File: src/rtl/serial_adder_pkg.sv
// serial_adder shared types: FSM state encoding and counter sizing.
// Optional feature macro: SERIAL_ADDER_OVF_EN (see serial_adder.sv).
package serial_adder_pkg;

  typedef enum logic [1:0] {
    IDLE = 2'b00,
    RUN  = 2'b01,
    DONE = 2'b10
  } state_t;

  function automatic int cnt_w(int width, int digit);
    int n;
    n = width / digit;
    return (n > 1) ? $clog2(n) : 1;
  endfunction

endpackage

File: src/rtl/serial_adder_fa_digit.sv
// fa_digit: combinational DIGIT-bit ripple-carry adder slice.
// Used by serial_adder once per RUN cycle.
module fa_digit #(
  parameter int DIGIT = 1
) (
  input  logic [DIGIT-1:0] x,
  input  logic [DIGIT-1:0] y,
  input  logic             ci,
  output logic [DIGIT-1:0] s,
  output logic             co
);

  logic [DIGIT:0] c;

  always_comb begin
    s    = '0;
    c    = '0;
    c[0] = ci;
    for (int i = 0; i < DIGIT; i++) begin
      s[i]   = x[i] ^ y[i] ^ c[i];
      c[i+1] = (x[i] & y[i]) | (c[i] & (x[i] ^ y[i]));
    end
  end

  assign co = c[DIGIT];

endmodule

File: src/rtl/serial_adder.sv
// serial_adder: digit-serial adder, DIGIT bits per cycle, valid/ready.
// Define SERIAL_ADDER_OVF_EN to add the signed overflow output.
module serial_adder
  import serial_adder_pkg::*;
#(
  parameter int WIDTH = 8,
  parameter int DIGIT = 1
) (
  input  logic             clk,
  input  logic             rst_n,
  input  logic             in_valid,
  output logic             in_ready,
  input  logic [WIDTH-1:0] a,
  input  logic [WIDTH-1:0] b,
  input  logic             carry_in,
  output logic             out_valid,
  input  logic             out_ready,
  output logic [WIDTH-1:0] sum,
  output logic             carry_out
`ifdef SERIAL_ADDER_OVF_EN
  ,
  output logic             overflow
`endif
);

  localparam int N  = WIDTH / DIGIT;
  localparam int CW = cnt_w(WIDTH, DIGIT);

  if (WIDTH < 1 || WIDTH > 64 || DIGIT < 1 ||
      DIGIT > WIDTH || (WIDTH % DIGIT) != 0) begin : g_bad_cfg
    $error("serial_adder: illegal WIDTH/DIGIT");
  end

  state_t           state_q;
  state_t           state_d;
  logic [WIDTH-1:0] a_q;
  logic [WIDTH-1:0] b_q;
  logic [WIDTH-1:0] sum_q;
  logic [WIDTH-1:0] sum_nxt;
  logic [WIDTH-1:0] ds_ext;
  logic [CW-1:0]    cnt_q;
  logic             cy_q;
  logic             co_q;
  logic [DIGIT-1:0] ds;
  logic             dco;
  logic             last;
  logic             acc;
  logic             run;
  logic             fin;

  fa_digit #(.DIGIT(DIGIT)) u_fa (
    .x  (a_q[DIGIT-1:0]),
    .y  (b_q[DIGIT-1:0]),
    .ci (cy_q),
    .s  (ds),
    .co (dco)
  );

  assign last = (cnt_q == CW'(N - 1));
  assign acc  = in_valid && (state_q == IDLE);
  assign run  = (state_q == RUN);
  assign fin  = out_ready && (state_q == DONE);

  // Each digit enters at the MSB end, so after N cycles bit 0 is at bit 0.
  assign ds_ext  = WIDTH'(ds);
  assign sum_nxt = (sum_q >> DIGIT) | (ds_ext << (WIDTH - DIGIT));

  always_ff @(posedge clk or negedge rst_n) begin
    if (!rst_n) state_q <= IDLE;
    else        state_q <= state_d;
  end

  always_comb begin
    state_d = state_q;
    unique case (state_q)
      IDLE:    if (in_valid)  state_d = RUN;
      RUN:     if (last)      state_d = DONE;
      DONE:    if (out_ready) state_d = IDLE;
      default: state_d = IDLE;
    endcase
  end

  always_comb begin
    in_ready  = 1'b0;
    out_valid = 1'b0;
    unique case (state_q)
      IDLE:    in_ready  = 1'b1;
      DONE:    out_valid = 1'b1;
      default: ;
    endcase
  end

  always_ff @(posedge clk or negedge rst_n) begin
    if (!rst_n) begin
      a_q   <= '0;
      b_q   <= '0;
      sum_q <= '0;
      cnt_q <= '0;
      cy_q  <= 1'b0;
      co_q  <= 1'b0;
    end else if (acc) begin
      a_q   <= a;
      b_q   <= b;
      sum_q <= '0;
      cnt_q <= '0;
      cy_q  <= carry_in;
      co_q  <= 1'b0;
    end else if (run) begin
      a_q   <= a_q >> DIGIT;
      b_q   <= b_q >> DIGIT;
      sum_q <= sum_nxt;
      cnt_q <= cnt_q + CW'(1);
      cy_q  <= dco;
      if (last) co_q <= dco;
    end else if (fin) begin
      sum_q <= '0;
      co_q  <= 1'b0;
    end
  end

  assign sum       = out_valid ? sum_q : '0;
  assign carry_out = out_valid & co_q;

`ifdef SERIAL_ADDER_OVF_EN
  logic am_q;
  logic bm_q;
  logic ovf_q;

  // Signed overflow: operands agree in sign, result MSB disagrees.
  always_ff @(posedge clk or negedge rst_n) begin
    if (!rst_n) begin
      am_q  <= 1'b0;
      bm_q  <= 1'b0;
      ovf_q <= 1'b0;
    end else if (acc) begin
      am_q  <= a[WIDTH-1];
      bm_q  <= b[WIDTH-1];
      ovf_q <= 1'b0;
    end else if (run && last) begin
      ovf_q <= (am_q == bm_q) && (ds[DIGIT-1] != am_q);
    end else if (fin) begin
      ovf_q <= 1'b0;
    end
  end

  assign overflow = out_valid & ovf_q;
`endif

endmodule
File: config.mk
export PLATFORM = ihp-sg13g2
export DESIGN_NAME = serial_adder
export DESIGN_NICKNAME = d
export VERILOG_FILES = /design/src/rtl/serial_adder_pkg.sv /design/src/rtl/serial_adder_fa_digit.sv /design/src/rtl/serial_adder.sv
export SDC_FILE = /design/constraint.sdc
export NUM_CORES = 1
export LEC_CHECK = 0
export ABC_AREA = 1
export BUFFER_PORTS_ARGS = -buffer_cell sg13g2_buf_2
export CAP_MARGIN = 20
export CORE_ASPECT_RATIO = 0.9
export CORE_MARGIN = 25
export CORE_UTILIZATION = 49
export CTS_BUF_LIST = sg13g2_buf_16
export CTS_CLUSTER_DIAMETER = 30
export DETAILED_ROUTE_END_ITERATION = 10
export HOLD_SLACK_MARGIN = 0.08
export PLACE_DENSITY = 0.8
export SYNTH_ARGS = -nofsm -noshare
export SYNTH_HDL_FRONTEND = slang
export SYNTH_SLANG_ARGS = --single-unit
export TNS_END_PERCENT = 30
File: constraint.sdc
create_clock -name clk -period 0.85 [get_ports clk]
set_input_delay 0.17 -clock clk [delete_from_list [all_inputs] [get_ports clk]]
set_output_delay 0.17 -clock clk [all_outputs]
set_load 0.01 [all_outputs]
==> results of run 1 <==
-- state kept, by name, summed over array words and instances, names as in the netlist --
register,count
a_q,8
b_q,8
cnt_q,3
co_q,1
cy_q,1
state_q,2
sum_q,8
-- through the flow --
step	hold WS, ps	power [mW]	setup WS [ps]	cells	TNS [ps]
after floorplan	251	4.07	27.1	164	0
after global placement	275	4.54	10.9	210	0
after detailed placement	284	4.60	-14.5	210	-69.0
after CTS	172	6.74	-39.6	224	-170
after global routing	186	7.14	-73.1	226	-1490
final	179	6.85	-25.6	226	-183
-- synthesized netlist by cell type (all sizes together) --
cell type	instances
a21oi	5
a22oi	15
buf	5
dfrbpq	31
inv	31
nand2	22
nand2b	1
nand3	1
nor2	18
nor2b	4
nor3	4
o21ai	27
-- repair_timing --
action | CTS | global route
setup endpoints to repair | 27 | 37
hold buffers | 0 | 0
setup buffers | 4 | 3
pin swaps | 1 | 7
gates resized for setup | 11 | 15
gates cloned | 0 | 0
-- kinds of logic after synthesis --
logic type | Yosys count | share of synthesized area
flops | 31 | 0.576
compound gates | 47 | 0.174
buf+inv | 36 | 0.100
simple gates | 50 | 0.150
-- final timing paths --
kind                                  from    endpoint
worst max-delay path            state_q[0]      sum[3]
worst min-delay path                  b[7]      b_q[7]
worst max register to register  state_q[0]      a_q[2]
worst min register to register        co_q        co_q
max in group asynchronous            rst_n      a_q[0]
min in group asynchronous            rst_n  state_q[0]
-- per-layer routing --
layer | part of all wire | up-vias
Metal1 | - | 684
Metal2 | 0.50 | 578
Metal3 | 0.48 | 19
Metal4 | 0.023 | 0
Metal5 | 0 | -
-- worst min-delay path, cell delays in order --
cell and delay, ps:
buf_2 60, nand2_1 40, o21ai_1 40
-- where the power goes --
part / total [mW] / switching [mW] / internal (mW)
sequential: 3.06 / 0.219 / 2.84
combinational: 1.74 / 0.971 / 0.770
clock: 2.05 / 0.511 / 1.54
-- area by class of cell --
type | instances | area share
clock inverters | 1 | 0.00150
clock buffers | 9 | 0.113
flip-flops and latches | 31 | 0.420
inverters | 31 | 0.0490
multi-input cells | 97 | 0.253
repair buffers | 57 | 0.165
==> run metrics, run 1 <==
Max Fanout on Critical Path=5; IO buf count=31; Worst-Margin Slew=201 ps; Synth top area share=0.576; post-layout instance area=3630 µm²; GR peak layer=Metal2; Vias per Instance=5.67; largest net degree at the start of global routing=9; area of the multi-input gates=916 µm²; max-fanout violation count=0; Clock transition at path regs=20 ps; most common cell after layout, fill and taps aside=buf_2; Fillers=264; power per standard cell area=1890 nW/µm²; I/O Pins=32; failing checks=negative setup slack; Die X=127 µm; std cell rows=18; status=finished with violations; Final Skew=1.23 ps; period utilization=1.03; cell taking the most area after synthesis=dfrbpq_1; total congestion overflow=0; Core Util, Final=0.694; Area Growth Syn to Fin=37.5%; CTS Buf Count=9; initial core utilization=0.505; Pre-antenna DRT Iters=4; Setup violations, final=12; Clock Tree Buf Depth=2; synthesized net count=185; # clock sinks=31; crit path DAT=710 ps; Placement Cell Area=3070 µm²; fmax=1140 MHz; gp weighted congestion=0.526; Metal3 wire length=2.54 mm; final hold viol count=0; Core Area=5230 µm²; Die Span Y=120 µm; RSZ-0062 raised after global routing=yes; Total GRT Usage=0.0489; Worst path slowest cell=dfrbpq_2; worst reg-to-reg path cell count=6; hold crit path type=in -> reg; register area share after synthesis=0.576; register area=1520 µm²; H-tree levels=3; diodes inserted=0; CP required=680 ps; antenna violations before repair=0; Avg Inst Size Synth=16.1 µm²; Startpoint Class=register; crit-path cells=inv_4 > nand2_2 > buf_8 > nor2_2 > buf_2; most frequent cells in the layout=38 x buf_2, 29 x inv_1, 29 x dfrbpq_1; die area=15200 µm²; via count=1281; Metal3 Use GR=0.0864; nets=248; Final ANT Viol Nets=0; Root Buffer=buf_16; MaxCap Viol Count=0; Metal2 wire length=2.63 mm; TAP cells=0; Synth cell types=20; Crit path buffers/inverters=3; wire per inst=23.4 µm; Crit Path Class=reg -> out; Synth Instances=164; YS warnings=1; worst IR drop on VDD=14.2 mV; fraction of layout cells with a size suffix above 1=0.354; Worst Setup End Kind=primary output; top post-synthesis cells by area=dfrbpq_1 58%, o21ai_1 9.3%, a22oi_1 6.2%; DRT iter0 DRCs=78; Slew Viols, Final=0; fin crit period=876 ps; number of global-route vias before repair=1326; CTS tree=done; r2r setup slk=-10 ps; Leakage=128 nW; Top Family by Delay on Critical Path=buffers and inverters; Synth Register Bits=31; worst setup margin=-25.6 ps; instance count on the critical path=5; DRC=0; DPL Wire Length=3.94 mm; worst skew pair latency=160 ps; drt total wl=5.30 mm; Metal4 Resource Use GR=0.00123; Hold Path Cell Cnt=3; Slew headroom=0.920; CP max stage delay=190 ps; first-pass GRT wire length=7.88 mm; routing usage on Metal2=0.111; Cell Area, Synth=2640 µm²; Metal4 routed WL=124 µm
Power figures use the tool's default switching activity.
==> inputs of run 2 (changes only) <==
- GPL_TIMING_DRIVEN: default -> 0
==> run metrics, run 2 (same netlist as run 1, synthesis figures left out) <==
CP required=680 ps; most frequent cells in the layout=35 x buf_2, 29 x inv_1, 29 x dfrbpq_1; die area=15200 µm²; Top Family by Delay on Critical Path=buffers and inverters; gp weighted congestion=0.528; Pre-antenna DRT Iters=4; Placement Cell Area=3010 µm²; first-pass GRT wire length=8.70 mm; Clock transition at path regs=20 ps; Crit path buffers/inverters=3; CTS Buf Count=9; worst IR drop on VDD=12.2 mV; Worst path most repeated cell=buf_2; total negative slack=-598 ps; IO buf count=31; power per standard cell area=1950 nW/µm²; final hold viol count=0; Worst R2R Start=state_q[0]; Leakage=118 nW; Vias per Instance=5.67; Worst path slowest cell=dfrbpq_2; failing checks=negative setup slack; wire per inst=25.3 µm; max-fanout violation count=0; r2r setup slk=-30 ps; most common cell after layout, fill and taps aside=buf_2; Worst-Margin Slew=235 ps; post-layout instance area=3990 µm²; worst skew pair latency=160 ps; Core Area=5230 µm²; Hold WS=174 ps; Final Skew=2.42 ps; Slew headroom=0.906; crit path DAT=740 ps; Area Growth Syn to Fin=51.2%; std cell rows=18; worst setup margin=-64.4 ps; Total GRT Usage=0.0541; DPL Wire Length=3.92 mm; CTS tree=done; Core Util, Final=0.763; fin crit period=914 ps; initial core utilization=0.505; Die X=127 µm; Setup violations, final=20; crit-path cells=inv_4 > nand2_2 > buf_2 > nor2b_1 > buf_2; Root Buffer=buf_16; instance count on the critical path=5; nets=258; Clock Tree Buf Depth=2; worst setup path end=sum[7]; total congestion overflow=0; I/O Pins=32; Startpoint Class=register; fmax=1090 MHz; fraction of layout cells with a size suffix above 1=0.360; DRC=0; status=finished with violations; DRT iter0 DRCs=69; period utilization=1.08; Crit Path Class=reg -> out; antenna violations before repair=0; MaxCap Viol Count=0; worst reg-to-reg path cell count=5; Final ANT Viol Nets=0; Worst Setup End Kind=primary output; H-tree levels=3; # clock sinks=31; via count=1338; Die Span Y=120 µm; drt total wl=5.97 mm; diodes inserted=0; RSZ-0062 raised after global routing=yes; number of global-route vias before repair=1359; hold crit path type=in -> reg; Max Fanout on Critical Path=4; CP max stage delay=210 ps; worst setup path startpoint=state_q[0]; largest registers=a_q: 8 flops, b_q: 8 flops, sum_q: 8 flops; worst reg2reg path endpoint=sum_q[3]; largest net degree at the start of global routing=9; TAP cells=0; Slew Viols, Final=0
==> run 2: cell types whose count changed in the layout (fill, tap and decap cells not counted), sizes merged <==
cell / before / now
buf: 66 / 76
==> run 2: report_power, final <==
group	switching (mW)	internal [mW]
registers	0.242	2.84
logic	1.16	1.47
clock network	0.535	1.54
total	1.94	5.85
==> run 2: worst min-delay path by stage <==
stage                     depth (start not counted)          to  slack (ps)  startpoint
final                                             3      a_q[7]         170        a[7]
after global routing                              3      a_q[7]         180        a[7]
after CTS                                         3      b_q[7]         170        b[7]
after detailed placement                          2    sum_q[2]         280    sum_q[3]
after global placement                            2    sum_q[0]         270    sum_q[1]
after floorplan                                   1  state_q[1]         250   out_ready
==> run 2: per-stage QoR <==
stage | setup WS (ps) | cells | total power, mW
after global placement | -129 | 195 | 4.39
after CTS | -60.8 | 232 | 7.18
after global routing | -112 | 236 | 8.11
after detailed placement | -380 | 208 | 4.56
after floorplan | 27.1 | 164 | 4.07
final | -64.4 | 236 | 7.79
==> run 2: cell type report <==
cell class,count,area [µm²]
Buffer,4,138
Sequential cell,31,1520
Multi-Input combinational cell,97,924
Clock inverter,1,5.44
Timing Repair Buffer,63,809
Inverter,31,181
Fill cell,219,1240
Clock buffer,9,408
==> run 2: repair_timing <==
item / CTS / global route
endpoints found under the hold margin: 0 / 0
hold buffers: 0 / 0
setup buffers: 15 / 6
pin swaps: 5 / 6
gates resized for setup: 39 / 23
setup endpoints to repair: 48 / 48
==> run 2: per-layer routing <==
layer | track usage | part of all wire | vias up | wire [µm]
Metal1 | - | - | 706 | -
Metal2 | 0.124 | 0.50 | 606 | 3000
Metal3 | 0.0947 | 0.47 | 26 | 2810
Metal5 | 0 | 0 | - | 0
Metal4 | 0.000926 | 0.027 | 0 | 162
==> run 2: tightest hold or removal path, stage by stage <==
cell and delay, ps:
buf_2 60, nand2_2 30, o21ai_1 30
==> inputs of run 3 (changes only) <==
- ABC_AREA: 1 -> 0
- PLACE_DENSITY: 0.8 -> 0.79
==> run metrics, run 3 <==
status=finished with violations; failing checks=negative setup slack; Hold Path Cell Cnt=3; Synth Instances=157; Slew headroom=0.874; gp weighted congestion=0.466; most frequent cells in the layout=37 x buf_2, 30 x a22oi_1, 29 x dfrbpq_1; largest net degree at the start of global routing=9; CP required=680 ps; period utilization=1.19; Root Buffer=buf_16; first-pass GRT wire length=9.86 mm; worst setup margin=-159 ps; MaxCap Viol Count=0; # clock sinks=31; via count=1543; initial core utilization=0.520; Startpoint Class=register; Avg Inst Size Synth=17.8 µm²; fin crit period=1010 ps; max-fanout violation count=0; top cells by count, synth=31 x dfrbpq_1, 30 x a22oi_1, 24 x o21ai_1; CTS Buf Count=9; final hold viol count=0; Area Growth Syn to Fin=41.1%; Worst Setup End Kind=primary output; Total GRT Usage=0.0593; largest registers=a_q: 8 flops, b_q: 8 flops, sum_q: 8 flops; DPL Wire Length=4.60 mm; post-layout instance area=3930 µm²; TAP cells=0; crit path DAT=840 ps; worst reg2reg path endpoint=sum_q[3]; Hold Path Sink=a_q[7]; Max Fanout on Critical Path=4; Placement Cell Area=3180 µm²; Final ANT Viol Nets=0; Crit Path Class=reg -> out; worst IR drop on VDD=8.89 mV; synthesized net count=178; Synth cell types=23; total congestion overflow=0; Leakage=128 nW; Clock Tree Buf Depth=2; die area=15700 µm²; Metal4 Resource Use GR=0.000603; Primary FF master, synth=dfrbpq_1; r2r setup slk=-120 ps; YS warnings=1; Pre-antenna DRT Iters=4; nets=242; most common cell in the netlist=dfrbpq_1; fmax=991 MHz; Die Span Y=122 µm; Post-CTS Hold Buffers=0; cell taking the most area after synthesis=dfrbpq_1; Worst-Margin Slew=315 ps; Core Area=5360 µm²; Die X=129 µm; drt total wl=6.84 mm; H-tree levels=3; I/O Pins=32; Fillers=224; routing usage on Metal2=0.163; hold crit path type=in -> reg; worst skew pair latency=160 ps; power per standard cell area=1750 nW/µm²; most common cell after layout, fill and taps aside=buf_2; number of global-route vias before repair=1474; Metal3 Use GR=0.0829; Worst R2R Start=state_q[1]; Core Util, Final=0.734; DRT iter0 DRCs=179; wire per inst=31.1 µm; fraction of layout cells with a size suffix above 1=0.314; Synth top area share=0.545; diodes inserted=0; top post-synthesis cells by area=dfrbpq_1 55%, a22oi_1 12%, o21ai_1 7.8%; IO buf count=31; GR peak layer=Metal2; antenna violations before repair=0; Vias per Instance=7.01; Cell Area, Synth=2790 µm²; worst reg-to-reg path cell count=4; RSZ-0062 raised after global routing=yes; register area share after synthesis=0.545; Final Skew=2.46 ps; Hold Path Origin=a[7]; CTS tree=done; Synth Register Bits=31; Setup violations, final=38; std cell rows=18; DRC=0; Clock transition at path regs=20 ps; Slew Viols, Final=0
[run 3: cell count changes after synthesis, sizes merged, moves of 7 or more]
cell,delta
nand2,-18
nor2,-14
buf,+7
a21o,+10
a22oi,+15
and2,+16
inv,-27
[run 3: logic make-up (layout without fill, tap and decap cells)]
family,Yosys count,count (layout),synth area share
buffers and inverters,16,79,0.0541
xor gates and xnor gates,2,2,0.0104
muxes,1,1,0.00651
AOI/OAI and AO/OA,69,69,0.261
DFF,31,31,0.545
and+or+nand+nor,38,38,0.123
[run 3: worst max-delay path: stages, from the launching register on]
cell and delay (ps):
dfrbpq_2 210, nor2b_2 120, buf_2 100, buf_1 80, and2_1 90, buf_2 80
[run 3: worst max-delay path by stage]
stage	start	endpoint	slack [ps]	depth (start not counted)
final	state_q[1]	sum[7]	-160	5
after global routing	state_q[1]	sum[5]	-210	5
after CTS	state_q[1]	sum[3]	-200	6
after detailed placement	in_valid	a_q[3]	-390	8
after global placement	state_q[1]	sum[7]	-90	5
after floorplan	state_q[1]	carry_out	7	4
[run 3: per-layer routing]
metal | wire [µm] | part of all wire | vias to the layer above
Metal1 | - | - | 729
Metal2 | 3570 | 0.52 | 716
Metal3 | 2580 | 0.38 | 98
Metal4 | 685 | 0.10 | 0
Metal5 | 0 | 0 | -
[run 3: what timing repair did]
action | 4_1_cts | 5_1_grt
resized for setup | 32 | 14
setup buffers | 6 | 2
endpoints found under the setup margin | 39 | 40
pin swaps | 9 | 6
[run 3: through the flow]
stage	hold slack (ps)	TNS, ps	total power [mW]	std cells	setup slack, ps
after floorplan	267	0	3.90	157	7.42
after global placement	289	-1970	4.17	188	-94.1
after detailed placement	297	-7070	4.34	204	-394
after CTS	178	-5230	6.64	220	-203
after global routing	186	-5650	7.16	220	-207
final	197	-3710	6.90	220	-159
[run 3: final cells by class]
cell class	instances	area [µm²]	share of cell area
flip-flops and latches	31	1520	0.387
multi-input cells	110	1130	0.287
repair buffers	55	686	0.174
clock buffers	9	408	0.104
plain buffers	10	161	0.0411
inverters	4	21.8	0.00554
clock inverters	1	5.44	0.00138
[run 3: power breakdown]
part           internal [mW]  switching [mW]
combinational          0.932           0.773
sequential              2.81           0.321
clock                   1.54           0.524
total                   5.28            1.62
